**src/rtl/ocp_bus_arbiter.sv**
```systemverilog
// ocp_bus_arbiter: round-robin arbiter sharing one OCP target between two masters
module ocp_bus_arbiter #(
   parameter int AW      = 8,
   parameter int DW      = 8,
   parameter int TIMEOUT = 1024
) (
   input  logic          clk,
   input  logic          reset,
   input  logic [2:0]    m0_MCmd,
   input  logic [AW-1:0] m0_MAddr,
   input  logic [DW-1:0] m0_MData,
   output logic          m0_SCmdAccept,
   output logic [DW-1:0] m0_SData,
   output logic [1:0]    m0_SResp,
   input  logic [2:0]    m1_MCmd,
   input  logic [AW-1:0] m1_MAddr,
   input  logic [DW-1:0] m1_MData,
   output logic          m1_SCmdAccept,
   output logic [DW-1:0] m1_SData,
   output logic [1:0]    m1_SResp,
   output logic [2:0]    s_MCmd,
   output logic [AW-1:0] s_MAddr,
   output logic [DW-1:0] s_MData,
   input  logic          s_SCmdAccept,
   input  logic [DW-1:0] s_SData,
   input  logic [1:0]    s_SResp,
   output logic          busy
);
   typedef enum logic [1:0] {IDLE, GRANT, WAIT_RESP} state_t;
   localparam logic [15:0] TLAST = 16'(TIMEOUT - 1);
   state_t        state, state_nx;
   logic          owner, owner_nx, last_grant, last_grant_nx, accept;
   logic [15:0]   timer, timer_nx;
   logic [1:0]    resp_nx;
   logic [DW-1:0] data_nx;
   logic [2:0]    cmd;
   logic [AW-1:0] addr;
   logic [DW-1:0] data;
   logic          legal;
   assign cmd           = owner ? m1_MCmd : m0_MCmd;
   assign addr          = owner ? m1_MAddr : m0_MAddr;
   assign data          = owner ? m1_MData : m0_MData;
   assign legal         = (cmd == 3'b001) || (cmd == 3'b010);
   assign m0_SCmdAccept = accept & ~owner;
   assign m1_SCmdAccept = accept & owner;
   assign busy          = state != IDLE;
   // next-state, target-side drive and response selection
   always_comb begin
      state_nx      = state;
      owner_nx      = owner;
      last_grant_nx = last_grant;
      timer_nx      = timer;
      accept        = 1'b0;
      resp_nx       = 2'b00;
      data_nx       = '0;
      s_MCmd        = 3'b000;
      s_MAddr       = '0;
      s_MData       = '0;
      case (state)
         IDLE: if (|m0_MCmd || |m1_MCmd) begin
            owner_nx = |m1_MCmd && (~|m0_MCmd || !last_grant);
            state_nx = GRANT;
         end
         GRANT: begin
            s_MCmd  = legal ? cmd : 3'b000;
            s_MAddr = addr;
            s_MData = data;
            if (cmd == 3'b000) state_nx = IDLE;
            else if (!legal) begin
               accept        = 1'b1;
               last_grant_nx = owner;
               state_nx      = IDLE;
            end else if (s_SCmdAccept) begin
               accept        = 1'b1;
               last_grant_nx = owner;
               timer_nx      = '0;
               state_nx      = (cmd == 3'b010) ? WAIT_RESP : IDLE;
            end
         end
         WAIT_RESP: begin
            timer_nx = timer + 16'd1;
            if (s_SResp != 2'b00) begin
               resp_nx  = s_SResp;
               data_nx  = s_SData;
               state_nx = IDLE;
            end else if (timer == TLAST) begin
               resp_nx  = 2'b11;
               state_nx = IDLE;
            end
         end
         default: state_nx = IDLE;
      endcase
   end
   // state, arbitration history and one-cycle registered responses to the owner
   always_ff @(posedge clk or posedge reset) begin
      if (reset) begin
         state      <= IDLE;
         owner      <= 1'b0;
         last_grant <= 1'b1;
         timer      <= '0;
         m0_SResp   <= 2'b00;
         m0_SData   <= '0;
         m1_SResp   <= 2'b00;
         m1_SData   <= '0;
      end else begin
         state      <= state_nx;
         owner      <= owner_nx;
         last_grant <= last_grant_nx;
         timer      <= timer_nx;
         m0_SResp   <= owner ? 2'b00 : resp_nx;
         m0_SData   <= owner ? '0 : data_nx;
         m1_SResp   <= owner ? resp_nx : 2'b00;
         m1_SData   <= owner ? data_nx : '0;
      end
   end
endmodule
```
**config.mk**
```make
export PLATFORM = asap7
export DESIGN_NAME = ocp_bus_arbiter
export DESIGN_NICKNAME = d
export VERILOG_FILES = /design/src/rtl/ocp_bus_arbiter.sv
export SDC_FILE = /design/constraint.sdc
export NUM_CORES = 1
export LEC_CHECK = 0
export BUFFER_PORTS_ARGS = -buffer_cell BUFx2_ASAP7_75t_R
export CORE_UTILIZATION = 43
export CORNER = BC
export CTS_CLUSTER_DIAMETER = 10
export DETAILED_ROUTE_END_ITERATION = 8
export GPL_ROUTABILITY_DRIVEN = 0
export HOLD_SLACK_MARGIN = 10.0
export PLACE_DENSITY = 0.76
export SETUP_SLACK_MARGIN = 5.0
export SYNTH_ARGS = -nofsm -noshare
export SYNTH_HDL_FRONTEND = slang
export SYNTH_SLANG_ARGS = --single-unit
```
**constraint.sdc**
```tcl
# times in ps, capacitances in fF
create_clock -name clk -period 200 [get_ports clk]
set_input_delay 10 -clock clk [delete_from_list [all_inputs] [get_ports clk]]
set_output_delay 10 -clock clk [all_outputs]
set_load 3 [all_outputs]
```
==> summary.md, run 1 <==
| Metric | Value |
|---|---|
| Status | `finished, violations left` |
| Failing checks | `negative setup slack` |
| Clock Sink Count | `40` |
| Clock root buffer | `BUFx2` |
| Pwr Total | `1.306 mW` |
| Final Hold Vio Count | `0` |
| Vias | `3190` |
| Area Growth Syn to Fin | `54.59%` |
| Fill cells | `363` |
| Worst min path class | `in2reg` |
| Clock power share | `0.121` |
| Area of the multi-input gates | `18.74 sq um` |
| Port Buffer Count | `91` |
| Total die area | `123.0 sq um` |
| Most common cell after layout, fill and taps aside | `BUFx2` |
| Mapped Cells | `275` |
| Final setup viols | `33` |
| VDD IR max | `7923 uV` |
| RSZ-0062 raised after global routing | `yes` |
| Hpwl dp | `618.9 um` |
| Post-synth top flop | `DFFASRHQNx1` |
| Clk Latency, worst-skew pair | `42 ps` |
| Ranking of synthesized cells by area | `DFFASRHQNx1 (43%), AND2x2 (15%), AO21x1 (7.1%), INVx1 (4.8%), NOR2x1 (4.2%)` |
| M2 Routed Length | `277 um` |
| Cell at the slowest stage of the critical path | `DFFASRHQNx1` |
| Syn. warnings | `1` |
| Share of cells above drive strength 1 | `0.5756` |
| H-tree depth | `2` |
| Synth async-reset ratio | `1.000` |
| DIE HEIGHT | `11.09 um` |
| Critical Path Fanout Max | `5` |
| CP endpoint kind | `primary output` |
| Tot GR Track Use | `0.09036` |
| CP max stage delay | `59 ps` |
| Sw Ratio | `0.4048` |
| Actual slew at the worst max-slew pin | `66.61 ps` |
| Initial Utilization | `0.4424` |
| Placed insts | `475` |
| CP Data Arrival Time | `205 ps` |
| Largest net degree at the start of global routing | `30` |
| Family with the most delay on the worst path | `flip-flops` |
| N_diodes | `0` |
| Pwr/cell area | `23770 mW/mm^2` |
| Post-synth top area cell | `DFFASRHQNx1` |
| Slew headroom | `0.7919` |
| Count of boundary I/O pins | `93` |
| Nets@finish | `533` |
| Cell Area, Synth | `35.55 sq um` |
| Crit path required time | `190 ps` |
| CTS tree | `done` |
| Leak | `33.29 nW` |
| Clock period minus worst slack | `215.2 ps` |
| Startpoint Class | `flip-flop` |
| NetSw | `0.5287 mW` |
| Clk pin slew, worst setup/hold paths | `32 ps` |
| Peak Freq | `4646 MHz` |
| Synth unique cells | `33` |
| Commonest non-fill, non-tap cells in the layout | `BUFx2 (126), AND2x2 (48), DFFASRHQNx1 (40), TIEHIx1 (40), INVx1 (39)` |
| Top sig layer | `M5` |
| #FFs+latches synth | `40` |
| M3 wire length | `487 um` |
| Internal power component | `0.7773 mW` |
| Vias per inst | `5.811` |
| DRC viols | `0` |
| DR pass1 iterations | `3` |
| Post-Syn Area per Cell | `0.1293 sq um` |
| Flop pwr share | `0.189` |
| Global route overflow | `0` |
| Final period utilization | `1.076` |
| Worst setup margin | `-15.25 ps` |
| Core Area | `80.35 sq um` |
| M4 wire len | `76 um` |
| Wire per inst | `1.639 um` |
| Sequential-to-total area share from yosys stat | `0.4266` |
| Crit Path Class | `reg2out` |
| Global-route wire length before repair | `1433 um` |
| Maximum clock path buffer count | `2` |
| TritonCTS buffer count | `5` |
| Slew Limit Fails | `0` |
| Number of global-route vias before repair | `3230` |
| Setup Skew | `4.963 ps` |
| Drt initial violations | `77` |
| Max_cap viols | `0` |
| Worst path cell trace | `INVx2, AND3x1, NOR3x1, OA211x2, BUFx6f` |
| DRT Wirelength | `900 um` |
| Share of the synthesized area in the top cell type | `0.4266` |
| Routed Antenna Nets | `0` |
| Power share of the combinational group | `0.690` |
| Non-filler cells, final | `549` |
| Die width | `11.09 um` |
| CP Buf/Inv Count | `2` |
| # rows | `33` |
| FF/Latch Area | `15.16 sq um` |
[final timing paths]
path	from	to	slack (ps)	cells past startpoint
worst max-delay path	owner	m0_SCmdAccept	-15	5
worst min-delay path	m0_MCmd[1]	owner	13	5
worst max register to register	owner	timer[7]	-9	8
worst min register to register	timer[15]	timer[15]	43	1
max in group asynchronous	reset	timer[0]	132	7
min in group asynchronous	reset	last_grant	17	6
[power groups by stage]
stage	Sequential, mW	Clock, mW	Combinational (mW)
3_3_place_gp	0.253	0	0.625
6_report	0.247	0.158	0.901
2_1_floorplan	0.257	0	0.475
5_1_grt	0.249	0.166	0.932
3_5_place_dp	0.254	0	0.630
4_1_cts	0.247	0.158	0.866
[metrics by stage]
step	area, sq um	setup TNS (ps)	hold WS [ps]	setup slack [ps]	util
2_1_floorplan	37.25	-36.03	10.98	-16.71	-
3_3_place_gp	46.34	0	25.30	0.1066	0.5767
3_5_place_dp	46.34	-3.208	25.55	-1.667	0.5767
4_1_cts	54.44	-183.6	12.95	-15.89	0.6776
5_1_grt	54.95	-444.7	13.29	-22.60	0.6839
6_report	54.95	-244.0	13.23	-15.25	0.6839
[sequential cells by signal, summed over array words and instances (netlist names)]
name	cells
last_grant	1
m0_SData	8
m0_SResp	2
m1_SData	8
m1_SResp	2
owner	1
state	2
timer	16
[synthesized netlist by cell type, types with 2 or more instances]
cell type and instances:
DFFASRHQNx1 40, BUFx3 2, NOR2x1 17, AO32x1 2
AND2x2 62, OR3x1 5, OR5x1 3, XOR2x2 2
AO221x1 2, AOI21x1 2, INVx1 39, OR3x4 2
OAI21x1 8, AO22x1 2, AND4x1 2, OA21x2 7
AND3x1 7, OR4x1 4, AO21x1 29, BUFx2 12
NAND2x1 6, OA211x2 5, NOR3x1 4, OR2x2 2
[repair_timing]
action | in CTS | in global routing
setup buffers | 13 | 3
setup endpoints to repair | 35 | 51
hold buffers | 53 | 0
pin swaps | 27 | 13
resized for setup | 63 | 9
hold endpoints to repair | 35 | 0
cloned | 2 | 0
[tightest hold or removal path: stages]
cell	delay, ps
BUFx2	12
OR3x1	13
BUFx2	13
AO32x1	16
INVx1	6
[metal layers]
layer	up-vias	global-route usage
M1	1259	-
M2	1644	0.1647
M3	210	0.2111
M4	77	0.02562
M5	0	0.03413
M6	0	0
M7	-	0
[layout make-up]
| type | instances | share of cell area |
|---|---|---|
| clock buffers | 5 | 0.006633 |
| clock inverters | 3 | 0.004776 |
| inverters | 40 | 0.03210 |
| multi-input cells | 178 | 0.3409 |
| flip-flops and latches | 40 | 0.2759 |
| well taps | 66 | 0.03502 |
| tie cells | 41 | 0.03263 |
| repair buffers | 176 | 0.2720 |
[cells by family after synthesis]
family	synth area share
other	0.002461
xor gates and xnor gates	0.009024
DFF	0.4266
buffers and inverters	0.08326
and+or+nand+nor	0.3097
AOI/OAI and AO/OA	0.1690
(Power assumes the default switching activity.)
==> inputs of run 2 (changes only) <==
--- a/config.mk
+++ b/config.mk
@@ -6,13 +6,14 @@
 export NUM_CORES = 1
 export LEC_CHECK = 0
 export BUFFER_PORTS_ARGS = -buffer_cell BUFx2_ASAP7_75t_R
-export CORE_UTILIZATION = 43
+export CORE_ASPECT_RATIO = 0.8
+export CORE_UTILIZATION = 25
 export CORNER = BC
 export CTS_CLUSTER_DIAMETER = 10
 export DETAILED_ROUTE_END_ITERATION = 8
 export GPL_ROUTABILITY_DRIVEN = 0
 export HOLD_SLACK_MARGIN = 10.0
-export PLACE_DENSITY = 0.76
+export PLACE_DENSITY = 0.5
 export SETUP_SLACK_MARGIN = 5.0
 export SYNTH_ARGS = -nofsm -noshare
 export SYNTH_HDL_FRONTEND = slang
==> constraint.sdc (replaced) <==
# times in ps, capacitances in fF
create_clock -name clk -period 210 [get_ports clk]
set_input_delay 10.5 -clock clk [delete_from_list [all_inputs] [get_ports clk]]
set_output_delay 10.5 -clock clk [all_outputs]
set_load 3 [all_outputs]
==> run 2 against run 1 <==
Against the previous run: the flow still finishes with violations (negative setup slack); largest power group unchanged; sequential share of layout area is 1.0 points higher; cell count down 0.18%; utilization decreased by 30 points; combinational power decreased by 20%; critical endpoint unchanged.
==> summary.md, run 2 (synthesis gave the netlist of run 1 again) <==
| Metric | Value |
|---|---|
| Hpwl dp | `630.3 um` |
| Clock root buffer | `BUFx4` |
| DR pass1 iterations | `3` |
| Setup Skew | `2.405 ps` |
| Area Growth Syn to Fin | `49.14%` |
| Most common cell after layout, fill and taps aside | `BUFx2` |
| H-tree depth | `2` |
| Final period utilization | `1.009` |
| Crit Path Class | `reg2out` |
| Slew headroom | `0.6790` |
| Max_cap viols | `0` |
| Initial Utilization | `0.2541` |
| VDD IR max | `4698 uV` |
| Largest net degree at the start of global routing | `22` |
| Clock Sink Count | `40` |
| Slew Limit Fails | `0` |
| Number of global-route vias before repair | `2979` |
| TritonCTS buffer count | `5` |
| Status | `finished, violations left` |
| Failing checks | `negative setup slack` |
| Global route overflow | `0` |
| Drt initial violations | `20` |
| Final Hold Vio Count | `0` |
| CP endpoint kind | `primary output` |
| Vias per inst | `5.416` |
| Nets@finish | `520` |
| Vias | `2968` |
| DIE HEIGHT | `12.67 um` |
| Pwr Total | `1.145 mW` |
| Port Buffer Count | `91` |
| Non-filler cells, final | `548` |
| Total die area | `194.2 sq um` |
| Worst path cell trace | `BUFx6f, INVx4, AO21x1, OA21x2, OA211x2, BUFx6f` |
| Crit path required time | `200 ps` |
| Core Area | `139.9 sq um` |
| Largest regs | `timer (16), m0_SData (8), m1_SData (8)` |
| CP max stage delay | `52 ps` |
| Die width | `15.33 um` |
| Count of boundary I/O pins | `93` |
| Tot GR Track Use | `0.05035` |
| DRC viols | `0` |
| Maximum clock path buffer count | `2` |
| # rows | `39` |
| N_diodes | `0` |
| Worst min path class | `in2reg` |
| Placed insts | `487` |
| Clk Latency, worst-skew pair | `42 ps` |
| CTS tree | `done` |
| Fin Setup TNS | `-1.906 ps` |
| M2 Use GR | `0.1140` |
| Peak Freq | `4722 MHz` |
| Share of cells above drive strength 1 | `0.5574` |
| Global routing usage on M4 | `0.02087` |
| Cell at the slowest stage of the critical path | `DFFASRHQNx1` |
| Critical Path Fanout Max | `4` |
| Global route hottest layer | `M2` |
| Grt M3 use | `0.09363` |
| Global-route wire length before repair | `1292 um` |
| Pwr/cell area | `21610 mW/mm^2` |
| Actual slew at the worst max-slew pin | `102.7 ps` |
| Max FFs per register | `16` |
| Final Util | `0.3790` |
| CP Data Arrival Time | `201 ps` |
| RSZ-0062 raised after global routing | `yes` |
| DRT Wirelength | `797 um` |
| Wire per inst | `1.454 um` |
| Biggest register | `timer` |
| Clock period minus worst slack | `211.8 ps` |
| Crit path top cell by count | `BUFx6f` |
| Worst setup margin | `-1.789 ps` |
| Startpoint Class | `flip-flop` |
| Commonest non-fill, non-tap cells in the layout | `BUFx2 (116), AND2x2 (62), DFFASRHQNx1 (40), TIEHIx1 (40), INVx1 (39)` |
| Leak | `30.43 nW` |
| Final setup viols | `3` |
| Routed Antenna Nets | `0` |
| Clk pin slew, worst setup/hold paths | `19 ps` |
## run 2: path summary, 6_finish.rpt
| path | start | end | cells after the start | slack (ps) |
|---|---|---|---|---|
| setup / recovery | owner | m0_SCmdAccept | 6 | -2 |
| hold / removal | s_SResp[1] | state[1] | 5 | 10 |
| setup reg to reg | owner | timer[7] | 8 | 9 |
| hold reg to reg | timer[15] | timer[15] | 1 | 42 |
| max in group asynchronous | reset | timer[0] | 5 | 140 |
| min in group asynchronous | reset | timer[14] | 4 | 13 |
## run 2: metal layers
layer,vias to the layer above,routed length [um],share of wire
M1,1232,-,-
M2,1537,319,0.40
M3,137,357,0.45
M4,62,71,0.089
M5,0,48,0.060
M6,0,0,0
M7,-,0,0
## run 2: metrics by stage
stage | area, sq um | setup slack, ps | hold WS, ps
after CTS | 52.40 | -1.529 | 10.29
after global placement | 46.63 | 8.030 | 26.01
final | 53.01 | -1.789 | 10.41
after floorplan | 37.25 | -6.709 | 11.48
after detailed placement | 46.63 | 6.587 | 26.18
after global routing | 53.01 | -8.683 | 10.39
## run 2: cell type report
type                    count  area [sq um]
multi-input cells         178         17.95
tie cells                  41         1.793
fillers                   714         86.87
well taps                  78         2.274
flip-flops and latches     40         15.16
repair buffers            163         13.18
clock inverters             2        0.1750
inverters                  40         1.793
clock buffers               6        0.6853
## run 2: critical path, delay by kind of cell (launching register included)
family | cells | cell delay (ps)
compound gates | 3 | 64
buf+inv | 3 | 41
flops | 1 | 52
## run 2: report_power, final
| part | internal, mW | switching [mW] |
|---|---|---|
| registers | 0.213 | 0.0214 |
| logic | 0.390 | 0.335 |
| clock network | 0.0849 | 0.101 |
## run 2: timing repair
item / CTS / global route
pin swaps: 6 / 4
endpoints found under the hold margin: 37 / 0
hold buffers: 43 / 0
gates resized for setup: 32 / 7
setup endpoints to repair: 19 / 29
setup buffers: 8 / 2
==> inputs of run 3 (changes only) <==
--- a/config.mk
+++ b/config.mk
@@ -6,14 +6,16 @@
 export NUM_CORES = 1
 export LEC_CHECK = 0
 export BUFFER_PORTS_ARGS = -buffer_cell BUFx2_ASAP7_75t_R
+export CELL_PAD_IN_SITES_DETAIL_PLACEMENT = 1
+export CELL_PAD_IN_SITES_GLOBAL_PLACEMENT = 1
 export CORE_ASPECT_RATIO = 0.8
-export CORE_UTILIZATION = 25
+export CORE_UTILIZATION = 40
 export CORNER = BC
 export CTS_CLUSTER_DIAMETER = 10
 export DETAILED_ROUTE_END_ITERATION = 8
 export GPL_ROUTABILITY_DRIVEN = 0
 export HOLD_SLACK_MARGIN = 10.0
-export PLACE_DENSITY = 0.5
+export PLACE_DENSITY = 0.86
 export SETUP_SLACK_MARGIN = 5.0
 export SYNTH_ARGS = -nofsm -noshare
 export SYNTH_HDL_FRONTEND = slang
==> run 3 against run 2 <==
Against the previous run: the flow still finishes with violations (negative setup slack); utilization up 23 points; sequential cell count unchanged; clock skew increased by 1.4 ps; global-route usage increased by 3.7 points; non-clock buffer count is 3 higher.
==> summary.md, run 3 (synthesis gave the netlist of run 1 again) <==
| Metric | Value |
|---|---|
| Area Growth Syn to Fin | `46.02%` |
| Fin Setup TNS | `-5.883 ps` |
| Worst Hold End | `state[1]` |
| Clock root buffer | `BUFx2` |
| Hpwl dp | `670.2 um` |
| Global route overflow | `0` |
| Slew Limit Fails | `0` |
| Die width | `12.54 um` |
| R2r setup slk | `3 ps` |
| Worst reg2reg endpoint | `timer[4]` |
| Final period utilization | `1.016` |
| Vias | `3105` |
| Setup Skew | `3.830 ps` |
| DIE HEIGHT | `10.43 um` |
| Core Area | `84.86 sq um` |
| Area of the multi-input gates | `17.74 sq um` |
| Critical Path Fanout Max | `4` |
| H-tree depth | `2` |
| DRT Wirelength | `952 um` |
| Startpoint Class | `flip-flop` |
| Largest regs | `timer (16), m0_SData (8), m1_SData (8)` |
| Final setup viols | `4` |
| TritonCTS buffer count | `5` |
| Vias per inst | `5.826` |
| Total die area | `130.8 sq um` |
| Clk Latency, worst-skew pair | `40 ps` |
| Clock period minus worst slack | `213.4 ps` |
| Hold Path Stages | `5` |
| Fin Hold WS | `12.48 ps` |
| Leak | `29.86 nW` |
| Crit Path Class | `reg2out` |
| Crit path required time | `200 ps` |
| Share of cells above drive strength 1 | `0.5560` |
| Global-route wire length before repair | `1479 um` |
| Clk pin slew, worst setup/hold paths | `28 ps` |
| Routed Antenna Nets | `0` |
| Pwr Total | `1.109 mW` |
| Tot GR Track Use | `0.08766` |
| Drt initial violations | `94` |
| Worst r2r path cells | `7` |
| Commonest non-fill, non-tap cells in the layout | `BUFx2 (129), AND2x2 (61), DFFASRHQNx1 (40), TIEHIx1 (40)` |
| Hold wc startpoint | `s_SResp[0]` |
| Number of global-route vias before repair | `3169` |
| Initial Utilization | `0.4189` |
| CTS tree | `done` |
| Status | `finished, violations left` |
| Fill cells | `702` |
| Maximum clock path buffer count | `2` |
| Actual slew at the worst max-slew pin | `68.97 ps` |
| Max_cap viols | `0` |
| Most common cell after layout, fill and taps aside | `BUFx2` |
| Max FFs per register | `16` |
| Worst setup margin | `-3.395 ps` |
| VDD IR max | `5832 uV` |
| DR pass1 iterations | `4` |
| Clock Sink Count | `40` |
| Largest net degree at the start of global routing | `23` |
| Slew headroom | `0.7845` |
| Port Buffer Count | `91` |
| Biggest register | `timer` |
| DRC viols | `0` |
| Worst reg2reg startpoint | `owner` |
| Count of boundary I/O pins | `93` |
| Worst min path class | `in2reg` |
| Pwr/cell area | `21370 mW/mm^2` |
| CP Data Arrival Time | `203 ps` |
| CP endpoint kind | `primary output` |
| N_diodes | `0` |
| Wire per inst | `1.786 um` |
| Failing checks | `negative setup slack` |
| # rows | `30` |
| Nets@finish | `524` |
| Final Hold Vio Count | `0` |
| RSZ-0062 raised after global routing | `yes` |
| FF/Latch Area | `15.16 sq um` |
| Peak Freq | `4686 MHz` |
run 3: changes by cell type in the layout (fill, tap and decap cells not counted), moves of 2 or more:
cell,change
BUFx2,+13
BUFx4,-5
BUFx6f,-5
NAND2x2,+2
run 3: critical path, stage by stage, from the launching register on:
cell,delay (ps)
DFFASRHQNx1,55
BUFx3,22
NOR3x1,12
AO21x2,17
NOR3x1,12
OA211x2,28
BUFx6f,15
run 3: repair_timing:
action / in CTS / in global routing
endpoints found under the hold margin: 32 / 0
endpoints found under the setup margin: 22 / 22
hold buffers: 50 / 0
gates cloned: 0 / 1
pin swaps: 5 / 8
gates resized for setup: 9 / 20
setup buffers: 7 / 3
run 3: power by group:
group / total [mW] / switching (mW) / leakage (nW) / internal (mW)
combinational: 0.710 / 0.338 / 25.3 / 0.372
sequential: 0.234 / 0.0220 / 4.05 / 0.212
clock: 0.164 / 0.0965 / 0.511 / 0.0678
run 3: area by class of cell:
cell class / instances / share of cell area
Sequential cell: 40 / 0.2921
Clock inverter: 1 / 0.001685
Timing Repair Buffer: 166 / 0.2506
Tap cell: 60 / 0.03371
Inverter: 40 / 0.03399
Multi-Input combinational cell: 179 / 0.3419
Clock buffer: 6 / 0.01152
Tie cell: 41 / 0.03455
run 3: worst max-delay path by stage:
| stage | depth (start not counted) | endpoint | slack [ps] | startpoint |
|---|---|---|---|---|
| global placement | 5 | timer[12] | 11 | timer[4] |
| CTS | 6 | m0_SCmdAccept | -2 | owner |
| detailed placement | 5 | timer[4] | 8 | owner |
| floorplan | 7 | timer[12] | -7 | timer[0] |
| global route | 6 | m0_SCmdAccept | -10 | owner |
| finish | 6 | m0_SCmdAccept | -3 | owner |
run 3: metrics by stage:
step	instance area (sq um)	util	std cells	worst slack, ps
5_1_grt	51.90	0.6117	533	-9.753
6_report	51.90	0.6117	533	-3.395
3_3_place_gp	45.75	0.5392	465	11.41
3_5_place_dp	45.75	0.5392	465	8.063
4_1_cts	50.94	0.6003	529	-2.258
2_1_floorplan	37.25	-	314	-6.709
run 3: routing by layer:
| layer | track usage | wire length, um | up-vias |
|---|---|---|---|
| M2 | 0.1885 | 341 | 1619 |
| M4 | 0.02538 | 77 | 66 |
| M3 | 0.1818 | 481 | 179 |
| M1 | - | - | 1241 |
| M7 | 0 | 0 | - |
| M5 | 0.03098 | 51 | 0 |
| M6 | 0 | 0 | 0 |
